<file path="src/rtl/instr_fetch_if.sv">
// Fetch-unit bus bundle: PC link, instruction-memory read port and decoder handshake.
// master = fetch unit, slave = the PC / memory / decoder side.
interface instr_fetch_if #(
  parameter int unsigned DATA_WIDTH = 16,
  parameter int unsigned ADDR_WIDTH = 16
);
  logic [ADDR_WIDTH-1:0] pc_i;
  logic                  pc_inc_no;
  logic [ADDR_WIDTH-1:0] mem_addr_o;
  logic                  mem_rd_o;
  logic                  mem_ack_i;
  logic [DATA_WIDTH-1:0] mem_data_i;
  logic [DATA_WIDTH-1:0] ir_o;
  logic [ADDR_WIDTH-1:0] ir_addr_o;
  logic                  valid_o;
  logic                  ready_i;

  modport master (
    input  pc_i, mem_ack_i, mem_data_i, ready_i,
    output pc_inc_no, mem_addr_o, mem_rd_o, ir_o, ir_addr_o, valid_o
  );

  modport slave (
    output pc_i, mem_ack_i, mem_data_i, ready_i,
    input  pc_inc_no, mem_addr_o, mem_rd_o, ir_o, ir_addr_o, valid_o
  );
endinterface

</file>
<file path="src/rtl/instr_fetch.sv">
// Instruction fetch stage: PC -> memory read -> IR with valid/ready to the decoder.
// Optional fetch timeout fault enabled by defining FETCH_TIMEOUT_EN.
module instr_fetch #(
  parameter int unsigned DATA_WIDTH     = 16,
  parameter int unsigned ADDR_WIDTH     = 16,
  parameter int unsigned TIMEOUT_CYCLES = 15
) (
  input  logic          clk_i,
  input  logic          reset_i,
  input  logic          enable_i,
  input  logic          flush_i,
  output logic          fault_o,
  instr_fetch_if.master bus
);

  typedef enum logic [1:0] {StIdle, StWait, StHold} state_e;

  state_e                state_q, state_d;
  logic [ADDR_WIDTH-1:0] addr_q, addr_d;
  logic                  rd_q, rd_d;
  logic [DATA_WIDTH-1:0] ir_q, ir_d;
  logic [ADDR_WIDTH-1:0] ir_addr_q, ir_addr_d;
  logic                  valid_q, valid_d;
  logic                  inc_n_q, inc_n_d;
  logic                  start_ok;

`ifdef FETCH_TIMEOUT_EN
  localparam int unsigned CntW = $clog2(TIMEOUT_CYCLES + 1);

  logic [CntW-1:0] cnt_q, cnt_d;
  logic            fault_q, fault_d;

  // A latched fault blocks all further fetches until reset.
  assign start_ok = enable_i & ~fault_q;
  assign fault_o  = fault_q;
`else
  assign start_ok = enable_i;
  assign fault_o  = 1'b0;
`endif

  always_comb begin
    state_d   = state_q;
    addr_d    = addr_q;
    rd_d      = rd_q;
    ir_d      = ir_q;
    ir_addr_d = ir_addr_q;
    valid_d   = valid_q;
    // The increment strobe is a single-cycle pulse, so it is released by default.
    inc_n_d   = 1'b1;
`ifdef FETCH_TIMEOUT_EN
    cnt_d     = cnt_q;
    fault_d   = fault_q;
`endif

    if (flush_i) begin
      state_d = StIdle;
      valid_d = 1'b0;
      rd_d    = 1'b0;
    end else begin
      case (state_q)
        StIdle: begin
          if (start_ok) begin
            addr_d  = bus.pc_i;
            rd_d    = 1'b1;
            state_d = StWait;
`ifdef FETCH_TIMEOUT_EN
            cnt_d   = '0;
`endif
          end
        end
        StWait: begin
          if (bus.mem_ack_i) begin
            ir_d      = bus.mem_data_i;
            ir_addr_d = addr_q;
            valid_d   = 1'b1;
            rd_d      = 1'b0;
            inc_n_d   = 1'b0;
            state_d   = StHold;
`ifdef FETCH_TIMEOUT_EN
          end else if (cnt_q == CntW'(TIMEOUT_CYCLES - 1)) begin
            rd_d    = 1'b0;
            fault_d = 1'b1;
            state_d = StIdle;
          end else begin
            cnt_d = cnt_q + 1'b1;
`endif
          end
        end
        StHold: begin
          // Always return through idle so the PC increment lands before pc_i is re-sampled.
          if (valid_q && bus.ready_i) begin
            valid_d = 1'b0;
            state_d = StIdle;
          end
        end
        default: state_d = StIdle;
      endcase
    end
  end

  always_ff @(posedge clk_i or posedge reset_i) begin
    if (reset_i) begin
      state_q   <= StIdle;
      addr_q    <= '0;
      rd_q      <= 1'b0;
      ir_q      <= '0;
      ir_addr_q <= '0;
      valid_q   <= 1'b0;
      inc_n_q   <= 1'b1;
`ifdef FETCH_TIMEOUT_EN
      cnt_q     <= '0;
      fault_q   <= 1'b0;
`endif
    end else begin
      state_q   <= state_d;
      addr_q    <= addr_d;
      rd_q      <= rd_d;
      ir_q      <= ir_d;
      ir_addr_q <= ir_addr_d;
      valid_q   <= valid_d;
      inc_n_q   <= inc_n_d;
`ifdef FETCH_TIMEOUT_EN
      cnt_q     <= cnt_d;
      fault_q   <= fault_d;
`endif
    end
  end

  assign bus.mem_addr_o = addr_q;
  assign bus.mem_rd_o   = rd_q;
  assign bus.ir_o       = ir_q;
  assign bus.ir_addr_o  = ir_addr_q;
  assign bus.valid_o    = valid_q;
  assign bus.pc_inc_no  = inc_n_q;

endmodule

</file>
<file path="src/flat_wrapper.sv">
// flat-port wrapper written by rule: the top's interface ports become plain ports
module instr_fetch_flat 
#(
  parameter int unsigned DATA_WIDTH     = 16,
  parameter int unsigned ADDR_WIDTH     = 16,
  parameter int unsigned TIMEOUT_CYCLES = 15
)
  (clk_i, reset_i, enable_i, flush_i, fault_o, bus_pc_i, bus_mem_ack_i, bus_mem_data_i, bus_ready_i, bus_pc_inc_no, bus_mem_addr_o, bus_mem_rd_o, bus_ir_o, bus_ir_addr_o, bus_valid_o);
  instr_fetch_if #(.DATA_WIDTH(DATA_WIDTH), .ADDR_WIDTH(ADDR_WIDTH)) bus_i ();
  input  logic clk_i;
  input  logic reset_i;
  input  logic enable_i;
  input  logic flush_i;
  output logic fault_o;
  input wire logic [$bits(bus_i.pc_i)-1:0] bus_pc_i;
  input wire logic [$bits(bus_i.mem_ack_i)-1:0] bus_mem_ack_i;
  input wire logic [$bits(bus_i.mem_data_i)-1:0] bus_mem_data_i;
  input wire logic [$bits(bus_i.ready_i)-1:0] bus_ready_i;
  output wire logic [$bits(bus_i.pc_inc_no)-1:0] bus_pc_inc_no;
  output wire logic [$bits(bus_i.mem_addr_o)-1:0] bus_mem_addr_o;
  output wire logic [$bits(bus_i.mem_rd_o)-1:0] bus_mem_rd_o;
  output wire logic [$bits(bus_i.ir_o)-1:0] bus_ir_o;
  output wire logic [$bits(bus_i.ir_addr_o)-1:0] bus_ir_addr_o;
  output wire logic [$bits(bus_i.valid_o)-1:0] bus_valid_o;
  assign bus_i.pc_i = bus_pc_i;
  assign bus_i.mem_ack_i = bus_mem_ack_i;
  assign bus_i.mem_data_i = bus_mem_data_i;
  assign bus_i.ready_i = bus_ready_i;
  assign bus_pc_inc_no = bus_i.pc_inc_no;
  assign bus_mem_addr_o = bus_i.mem_addr_o;
  assign bus_mem_rd_o = bus_i.mem_rd_o;
  assign bus_ir_o = bus_i.ir_o;
  assign bus_ir_addr_o = bus_i.ir_addr_o;
  assign bus_valid_o = bus_i.valid_o;
  instr_fetch #(.DATA_WIDTH(DATA_WIDTH), .ADDR_WIDTH(ADDR_WIDTH), .TIMEOUT_CYCLES(TIMEOUT_CYCLES)) u_core (.clk_i(clk_i), .reset_i(reset_i), .enable_i(enable_i), .flush_i(flush_i), .fault_o(fault_o), .bus(bus_i));
endmodule
</file>
<file path="config.mk">
export PLATFORM = asap7
export DESIGN_NAME = instr_fetch_flat
export DESIGN_NICKNAME = d
export VERILOG_FILES = /design/src/rtl/instr_fetch_if.sv /design/src/rtl/instr_fetch.sv /design/src/flat_wrapper.sv
export SDC_FILE = /design/constraint.sdc
export NUM_CORES = 1
export LEC_CHECK = 0
export BUFFER_PORTS_ARGS = -buffer_cell BUFx2_ASAP7_75t_R
export CORE_ASPECT_RATIO = 0.9
export CORE_MARGIN = 1
export CORE_UTILIZATION = 45
export CORNER = WC
export CTS_CLUSTER_DIAMETER = 10
export DETAILED_ROUTE_END_ITERATION = 10
export GPL_ROUTABILITY_DRIVEN = 0
export MAX_ROUTING_LAYER = M5
export PLACE_DENSITY = 0.82
export SLEW_MARGIN = 20
export SYNTH_ARGS = -nofsm -noshare
export SYNTH_HDL_FRONTEND = slang
export SYNTH_SLANG_ARGS = --single-unit
</file>
<file path="constraint.sdc">
# times in ps, capacitances in fF
create_clock -name clk_i -period 560 [get_ports clk_i]
set_clock_uncertainty 10 [all_clocks]
set_input_delay 112 -clock clk_i [delete_from_list [all_inputs] [get_ports clk_i]]
set_output_delay 112 -clock clk_i [all_outputs]
set_load 2 [all_outputs]
</file>
==> impl_metrics.ini, run 1 <==
[route]
dr_wl_m3_um = 378
totalWireLength_um = 804
postRouteAntennaNets = 0
vias = 2860
wl_m2_um = 290
m4WireLength_um = 83
drc_errors = 0
viasPerCell = 6.51
dr.pass1.iters = 3
wl_per_cell_um = 1.83
drt_iter0_markers = 110

[global_route]
grt_pass1_vias = 2688
gr-total-overflow = 0
gr-usage-all-layers = 0.107
grt_max_degree = 49
grt_pass1_wl_mm = 1.29

[timing]
max_clock_freq_mhz = 2460
max_slew_margin = 0.293
finalCritPeriodShare = 0.724
rsz0062_at_grt = false
fin_setup_tns_ps = 0
tightest_slew_ps = 226
hold_viol = 0
report.final.slew_viol_count = 0
whs_ps = 40.6
period_minus_slack_ps = 406
setup_viol = 0

[setup_path]
rrSetupSlack_ps = 154
rr_endpoint = u_core.bus.ir_addr_o[6]
cp-startpoint = u_core.state_q[1]
cp.required_ps = 613
crit_path_end = u_core.bus.ir_addr_o[6]
cp_data_arrival_time_ps = 459
ff2ff_path_depth = 4
crit_fanout = 34
startpoint_type = flop
worstSetupPathType = flop to flop
timing.rr.start = u_core.state_q[1]
critPathCaptureType = flop

[clocking]
clk_pin_slew_ps = 76
cts_sinks = 53
postCtsSetupBuffers = 0
cts_buffer_depth = 2
h-tree-depth = 2
root_buffer = BUFx2
cts_tree = done
cts_resized = 0
holdBufCountCts = 0
numCtsBuffers = 5
clk_latency_ps = 86

[synth]
ys.flop_type = DFFASRHQNx1
synth_cells = 247
synth_commonest_cells = INVx1, DFFASRHQNx1, OA21x2
synth_comb_area_leader = simple AND/OR/NAND/NOR gates
synth_xor_area_frac = 0
yosysUniqueCellTypes = 18
avgSynthCellArea_um2 = 0.148
synth-compound-area-share = 0.153
synth_area_leaders = DFFASRHQNx1, OA21x2, OR5x1, INVx1, OR4x1
synth_area_leader_cell = DFFASRHQNx1
syn_area_um2 = 36.6
synthSimpleGateAreaFrac = 0.167
synth_top_cell_area_share = 0.549
async_flop_share = 1.00
synth.yosys.warnings = 1
synth_fa_ha_area_frac = 0
yosysSeqAreaShare = 0.549
ys_ff_latch = 53
yosysMostFrequentCell = INVx1

[floorplanning]
ios = 90
die_area_um2 = 122
initial_core_util = 0.463
rows = 31
die_h_um = 10.6
design.core.area_um2 = 79.1
fp.dieW_um = 11.5

[power_and_ir_drop]
leakagePower_nw = 388
p_sw_uw = 87.6
peakVddDrop_mv = 1.72
fin_total_pwr_uw = 263
power.share.clock = 0.158
p_per_area_nw_per_um2 = 5700
seqPwrFrac = 0.455
combinationalPowerShare = 0.387
power.internal_uw = 175
swShare = 0.334

[layout]
nNetsFinal = 414
drive_above_1_share = 0.419
diodes = 0
area_growth_pct = 25.9
fin_cells = 439

[placed_design]
port-buffer-count = 88
placed_cells = 431
place_hpwl_um = 583

[run_status]
run_status = finished clean

[hold_path]
min_path_type = input pin to asynchronous set/reset pin

[run]
maxCapViolations = 0
how the worst min path moves through the flow:
stage | cells past startpoint | start | endpoint
6_report | 2 | reset_i | u_core.bus.ir_o[10]
3_3_place_gp | 2 | u_core.bus.ir_o[13] | u_core.bus.ir_o[13]
5_1_grt | 3 | flush_i | u_core.state_q[0]
4_1_cts | 3 | flush_i | u_core.state_q[0]
3_5_place_dp | 2 | u_core.bus.ir_addr_o[9] | u_core.bus.ir_addr_o[9]
2_1_floorplan | 2 | u_core.bus.ir_addr_o[0] | u_core.bus.ir_addr_o[0]
sequential cells by signal, indices dropped and copies added (netlist names):
name                   count
u_core.bus.ir_addr_o      16
u_core.bus.ir_o           16
u_core.bus.mem_addr_o     16
u_core.bus.mem_rd_o        1
u_core.bus.pc_inc_no       1
u_core.bus.valid_o         1
u_core.state_q             2
critical path, stage by stage (launching register included):
cell         delay (ps)
DFFASRHQNx1         141
INVx2                65
BUFx5                82
OR5x1                45
OA21x2               32
layer usage:
layer | global-route usage | vias to the layer above | part of all wire
M4 | 0.0209 | 54 | 0.10
M5 | 0.0374 | 0 | 0.065
M3 | 0.156 | 227 | 0.47
M7 | - | - | 0
M2 | 0.189 | 1525 | 0.36
M6 | - | 0 | 0
M1 | - | 1054 | -
kinds of logic (layout without fill, tap and decap cells):
logic type             after synthesis  after routing
AND/OR/NAND/NOR                     56             56
buffers and inverters               81            159
flip-flops                          53             53
AO/OA/AOI/OAI                       55             55
other                                2             54
power by group through the flow:
stage                     clock network (mW)  registers, mW  logic, mW
after global routing                  0.0442          0.121      0.108
after floorplan                            0          0.122     0.0688
after global placement                     0          0.122      0.101
after CTS                             0.0416          0.120      0.103
final                                 0.0416          0.120      0.102
after detailed placement                   0          0.122      0.102
stage by stage:
step	area, um2	worst slack, ps	utilization
after global placement	45.4	154	0.574
final	46.1	154	0.583
after detailed placement	45.4	150	0.574
after global routing	46.1	137	0.583
after CTS	46.1	154	0.583
after floorplan	38.9	112	-
area by class of cell:
class | instances | area (um2)
Fill cell | 419 | 33.0
Tie cell | 54 | 2.36
Inverter | 58 | 2.60
Timing Repair Buffer | 93 | 6.84
Clock buffer | 6 | 0.539
Sequential cell | 53 | 20.1
Tap cell | 62 | 1.81
Multi-Input combinational cell | 111 | 11.7
Clock inverter | 2 | 0.160
layout by cell type, fill, tap and decap left out:
| cell type | n |
|---|---|
| AND3x1 | 3 |
| AND4x2 | 2 |
| AO21x1 | 3 |
| BUFx2 | 96 |
| BUFx3 | 1 |
| BUFx5 | 1 |
| BUFx8 | 1 |
| DFFASRHQNx1 | 53 |
| INVx1 | 54 |
| INVx2 | 4 |
| INVx3 | 1 |
| INVx4 | 1 |
| NAND2x1 | 1 |
| OA211x2 | 1 |
| OA21x2 | 50 |
| OAI21x1 | 1 |
| OR3x1 | 2 |
| OR4x1 | 16 |
| OR5x1 | 32 |
| TIEHIx1 | 53 |
| TIELOx1 | 1 |
Power figures use the tool's default switching activity.
==> inputs of run 2 (changes only) <==
==> constraint.sdc (replaced) <==
# times in ps, capacitances in fF
create_clock -name clk_i -period 380 [get_ports clk_i]
set_clock_uncertainty 10 [all_clocks]
set_input_delay 76 -clock clk_i [delete_from_list [all_inputs] [get_ports clk_i]]
set_output_delay 76 -clock clk_i [all_outputs]
set_load 2 [all_outputs]
==> impl_metrics.ini, run 2 (synthesis results as in run 1) <==
[layout]
nNetsFinal = 420
final_common_cell = BUFx2
final_cell_mix = BUFx2, INVx1, DFFASRHQNx1, TIEHIx1, OA21x2
diodes = 0
fin_cells = 444
area_growth_pct = 27.5
final_util = 0.590
drive_above_1_share = 0.427

[global_route]
grt_pass1_vias = 2648
grt_max_degree = 53
grt_pass1_wl_mm = 1.28
gr-total-overflow = 0
gr-usage-all-layers = 0.105

[setup_path]
timing.rr.start = u_core.state_q[0]
ff2ff_path_depth = 5
path_buf_inv = 2
worstSetupPathType = flop to flop
slowest_delay_ps = 122
cp.depth = 5
path_delay_family = flip-flops
crit_chain = BUFx6f > NAND2x1 > BUFx3 > OR4x1 > OA21x2
critPathCaptureType = flop
crit_fanout = 23
slowest_stage = DFFASRHQNx1
cp-startpoint = u_core.state_q[0]
startpoint_type = flop
cp_data_arrival_time_ps = 409
cp.required_ps = 431

[timing]
hold_viol = 0
fin_setup_tns_ps = 0
period_minus_slack_ps = 358
max_clock_freq_mhz = 2790
finalCritPeriodShare = 0.943
tightest_slew_ps = 168
rsz0062_at_grt = false
setup_viol = 0
max_slew_margin = 0.476
report.final.slew_viol_count = 0

[route]
viasPerCell = 6.37
totalWireLength_um = 789
dr.pass1.iters = 4
drc_errors = 0
wl_per_cell_um = 1.78
postRouteAntennaNets = 0
vias = 2829
drt_iter0_markers = 134

[power_and_ir_drop]
leakagePower_nw = 402
peakVddDrop_mv = 2.29
p_per_area_nw_per_um2 = 8250

[floorplanning]
fp.dieW_um = 11.5
ios = 90
design.core.area_um2 = 79.1
die_area_um2 = 122
die_h_um = 10.6
rows = 31
initial_core_util = 0.463

[clocking]
cts_sinks = 53
clk_latency_ps = 86
clk_pin_slew_ps = 72
cts_tree = done
cts_buffer_depth = 2
numCtsBuffers = 5
h-tree-depth = 2
root_buffer = BUFx2

[placed_design]
port-buffer-count = 88
place_hpwl_um = 578
placed_cells = 435

[hold_path]
min_path_type = input pin to asynchronous set/reset pin

[run_status]
run_status = finished clean

[run]
maxCapViolations = 0
run 2: cell types whose count changed in the layout (fill, tap and decap cells not counted):
cell	change
BUFx3	+1
BUFx5	+1
BUFx2	+2
INVx3	-1
BUFx6f	+2
run 2: what timing repair did:
item                       in CTS  in global routing
resized for setup               0                  0
hold endpoints to repair        1                  0
setup endpoints to repair       0                  0
setup buffers                   0                  0
hold buffers                    2                  0
run 2: layout make-up:
class,instances,area (um2)
inverters,58,2.60
well taps,62,1.81
fillers,412,32.4
clock buffers,6,0.539
tie cells,54,2.36
clock inverters,1,0.0875
multi-input cells,111,11.7
repair buffers,99,7.48
flip-flops and latches,53,20.1
run 2: worst min-delay path: stages:
cell and delay, ps:
BUFx2 23, BUFx2 26, BUFx2 27, INVx2 11
run 2: per-stage QoR:
step,hold slack [ps],instance area (um2),setup slack (ps),power [mW]
finish,7.87,46.7,21.7,0.385
global route,2.20,46.7,13.1,0.400
CTS,5.63,46.7,23.5,0.387
detailed placement,63.0,45.9,38.6,0.331
global placement,62.4,45.9,43.6,0.329
floorplan,80.1,38.9,58.4,0.280
run 2: metal layers:
metal | wire length [um] | global-route usage | vias up
M7 | 0 | - | -
M6 | 0 | - | 0
M5 | 40 | 0.0260 | 0
M4 | 82 | 0.0258 | 51
M3 | 365 | 0.154 | 225
M2 | 301 | 0.190 | 1488
M1 | - | - | 1065
run 2: path summary, 6_finish.rpt:
kind	slack, ps	end
min	8	u_core.bus.pc_inc_no
max in group asynchronous	214	u_core.bus.valid_o
max reg2reg	22	u_core.bus.mem_addr_o[4]
max	22	u_core.bus.mem_addr_o[4]
min reg2reg	93	u_core.bus.ir_o[15]
min in group clk_i	9	u_core.state_q[0]
run 2: report_power, final:
group | leakage, nW | internal (mW) | switching (mW) | total, mW
combinational | 256 | 0.0728 | 0.0781 | 0.151
clock | 9.43 | 0.0188 | 0.0393 | 0.0581
sequential | 136 | 0.166 | 0.00974 | 0.176
==> inputs of run 3 (changes only) <==
==> constraint.sdc (replaced) <==
# times in ps, capacitances in fF
create_clock -name clk_i -period 410 [get_ports clk_i]
set_clock_uncertainty 10 [all_clocks]
set_input_delay 82 -clock clk_i [delete_from_list [all_inputs] [get_ports clk_i]]
set_output_delay 82 -clock clk_i [all_outputs]
set_load 2 [all_outputs]
==> impl_metrics.ini, run 3 (synthesis results as in run 1) <==
[layout]
final_cell_mix = BUFx2, INVx1, DFFASRHQNx1, TIEHIx1, OA21x2
area_growth_pct = 27.5
final_common_cell = BUFx2
diodes = 0
final_util = 0.590
nNetsFinal = 420
drive_above_1_share = 0.428
nFillCells = 422

[setup_path]
cp.depth = 3
cp_data_arrival_time_ps = 425
crit_chain = BUFx2 > AND4x2 > OA21x2
critPathCaptureType = flop
worstSetupPathType = flop to flop
crit_fanout = 16
path_delay_family = flip-flops
rrSetupSlack_ps = 37
path_buf_inv = 1
ff2ff_path_depth = 3
startpoint_type = flop
slowest_delay_ps = 117
slowest_stage = DFFASRHQNx1
cp.required_ps = 462

[timing]
period_minus_slack_ps = 373
finalCritPeriodShare = 0.911
rsz0062_at_grt = false
setup_viol = 0
report.final.slew_viol_count = 0
max_clock_freq_mhz = 2680
tightest_slew_ps = 167
max_slew_margin = 0.479
fin_setup_tns_ps = 0
hold_viol = 0
whs_ps = 14.8

[global_route]
grt_max_degree = 49
grt_pass1_vias = 2616
gr-total-overflow = 0
gr-usage-all-layers = 0.106
grt_pass1_wl_mm = 1.29

[placed_design]
place_hpwl_um = 589
port-buffer-count = 88

[clocking]
cts_tree = done
postCtsSetupBuffers = 0
cts_sinks = 53
cts_buffer_depth = 2
numCtsBuffers = 5
h-tree-depth = 2
clk_latency_ps = 85
root_buffer = BUFx2
clk_pin_slew_ps = 71

[route]
vias = 2864
dr_wl_m3_um = 374
wl_m2_um = 302
m4WireLength_um = 84
wl_per_cell_um = 1.82
drt_iter0_markers = 91
postRouteAntennaNets = 0
viasPerCell = 6.44
dr.pass1.iters = 3
drc_errors = 0
totalWireLength_um = 811

[run]
maxCapViolations = 0

[floorplanning]
die_h_um = 10.6
ios = 90
die_area_um2 = 122
initial_core_util = 0.463
fp.dieW_um = 11.5
rows = 31
design.core.area_um2 = 79.1

[power_and_ir_drop]
peakVddDrop_mv = 2.24
fin_total_pwr_uw = 355
leakagePower_nw = 405
p_per_area_nw_per_um2 = 7600

[hold_path]
min_path_type = input pin to flop
min_path_cells = 3

[run_status]
run_status = finished clean
==> run 3: metrics by stage <==
step | cell area (um2) | setup slack (ps) | instances
final | 46.7 | 36.6 | 445
after global routing | 46.7 | 24.4 | 445
after CTS | 46.7 | 34.3 | 445
after detailed placement | 46.0 | 47.5 | 436
after global placement | 46.0 | 56.3 | 436
after floorplan | 38.9 | 88.4 | 299
==> run 3: worst min-delay path: stages <==
cell    delay [ps]
BUFx2           22
INVx2           16
AND3x1          27
==> run 3: area by class of cell <==
type / count / area [um2] / area share
flip-flops and latches: 53 / 20.1 / 0.430
inverters: 58 / 2.60 / 0.0556
multi-input cells: 111 / 11.7 / 0.251
repair buffers: 99 / 7.51 / 0.161
clock inverters: 2 / 0.175 / 0.00375
clock buffers: 6 / 0.437 / 0.00937
well taps: 62 / 1.81 / 0.0387
tie cells: 54 / 2.36 / 0.0506
==> run 3: timing repair <==
action,4_1_cts,5_1_grt
hold buffers,1,0
endpoints found under the hold margin,15,0
gates resized for setup,0,0
==> run 3: path summary, 6_finish.rpt <==
path,end,from
setup / recovery,u_core.bus.mem_addr_o[1],u_core.state_q[0]
hold / removal,u_core.state_q[0],flush_i
setup reg to reg,u_core.bus.mem_addr_o[1],u_core.state_q[0]
hold reg to reg,u_core.bus.ir_addr_o[4],u_core.bus.ir_addr_o[4]
max in group asynchronous,u_core.bus.mem_addr_o[13],reset_i
min in group asynchronous,u_core.bus.ir_o[8],reset_i
==> run 3: where the power goes <==
group          switching (mW)  internal, mW  total (mW)
logic                  0.0725        0.0672       0.140
clock network          0.0379        0.0141      0.0520
registers             0.00905         0.154       0.163
==> run 3: per-layer routing <==
| metal | share of wire | GRT usage |
|---|---|---|
| M2 | 0.37 | 0.184 |
| M6 | 0 | - |
| M7 | 0 | - |
| M4 | 0.10 | 0.0320 |
| M5 | 0.059 | 0.0322 |
| M3 | 0.46 | 0.154 |
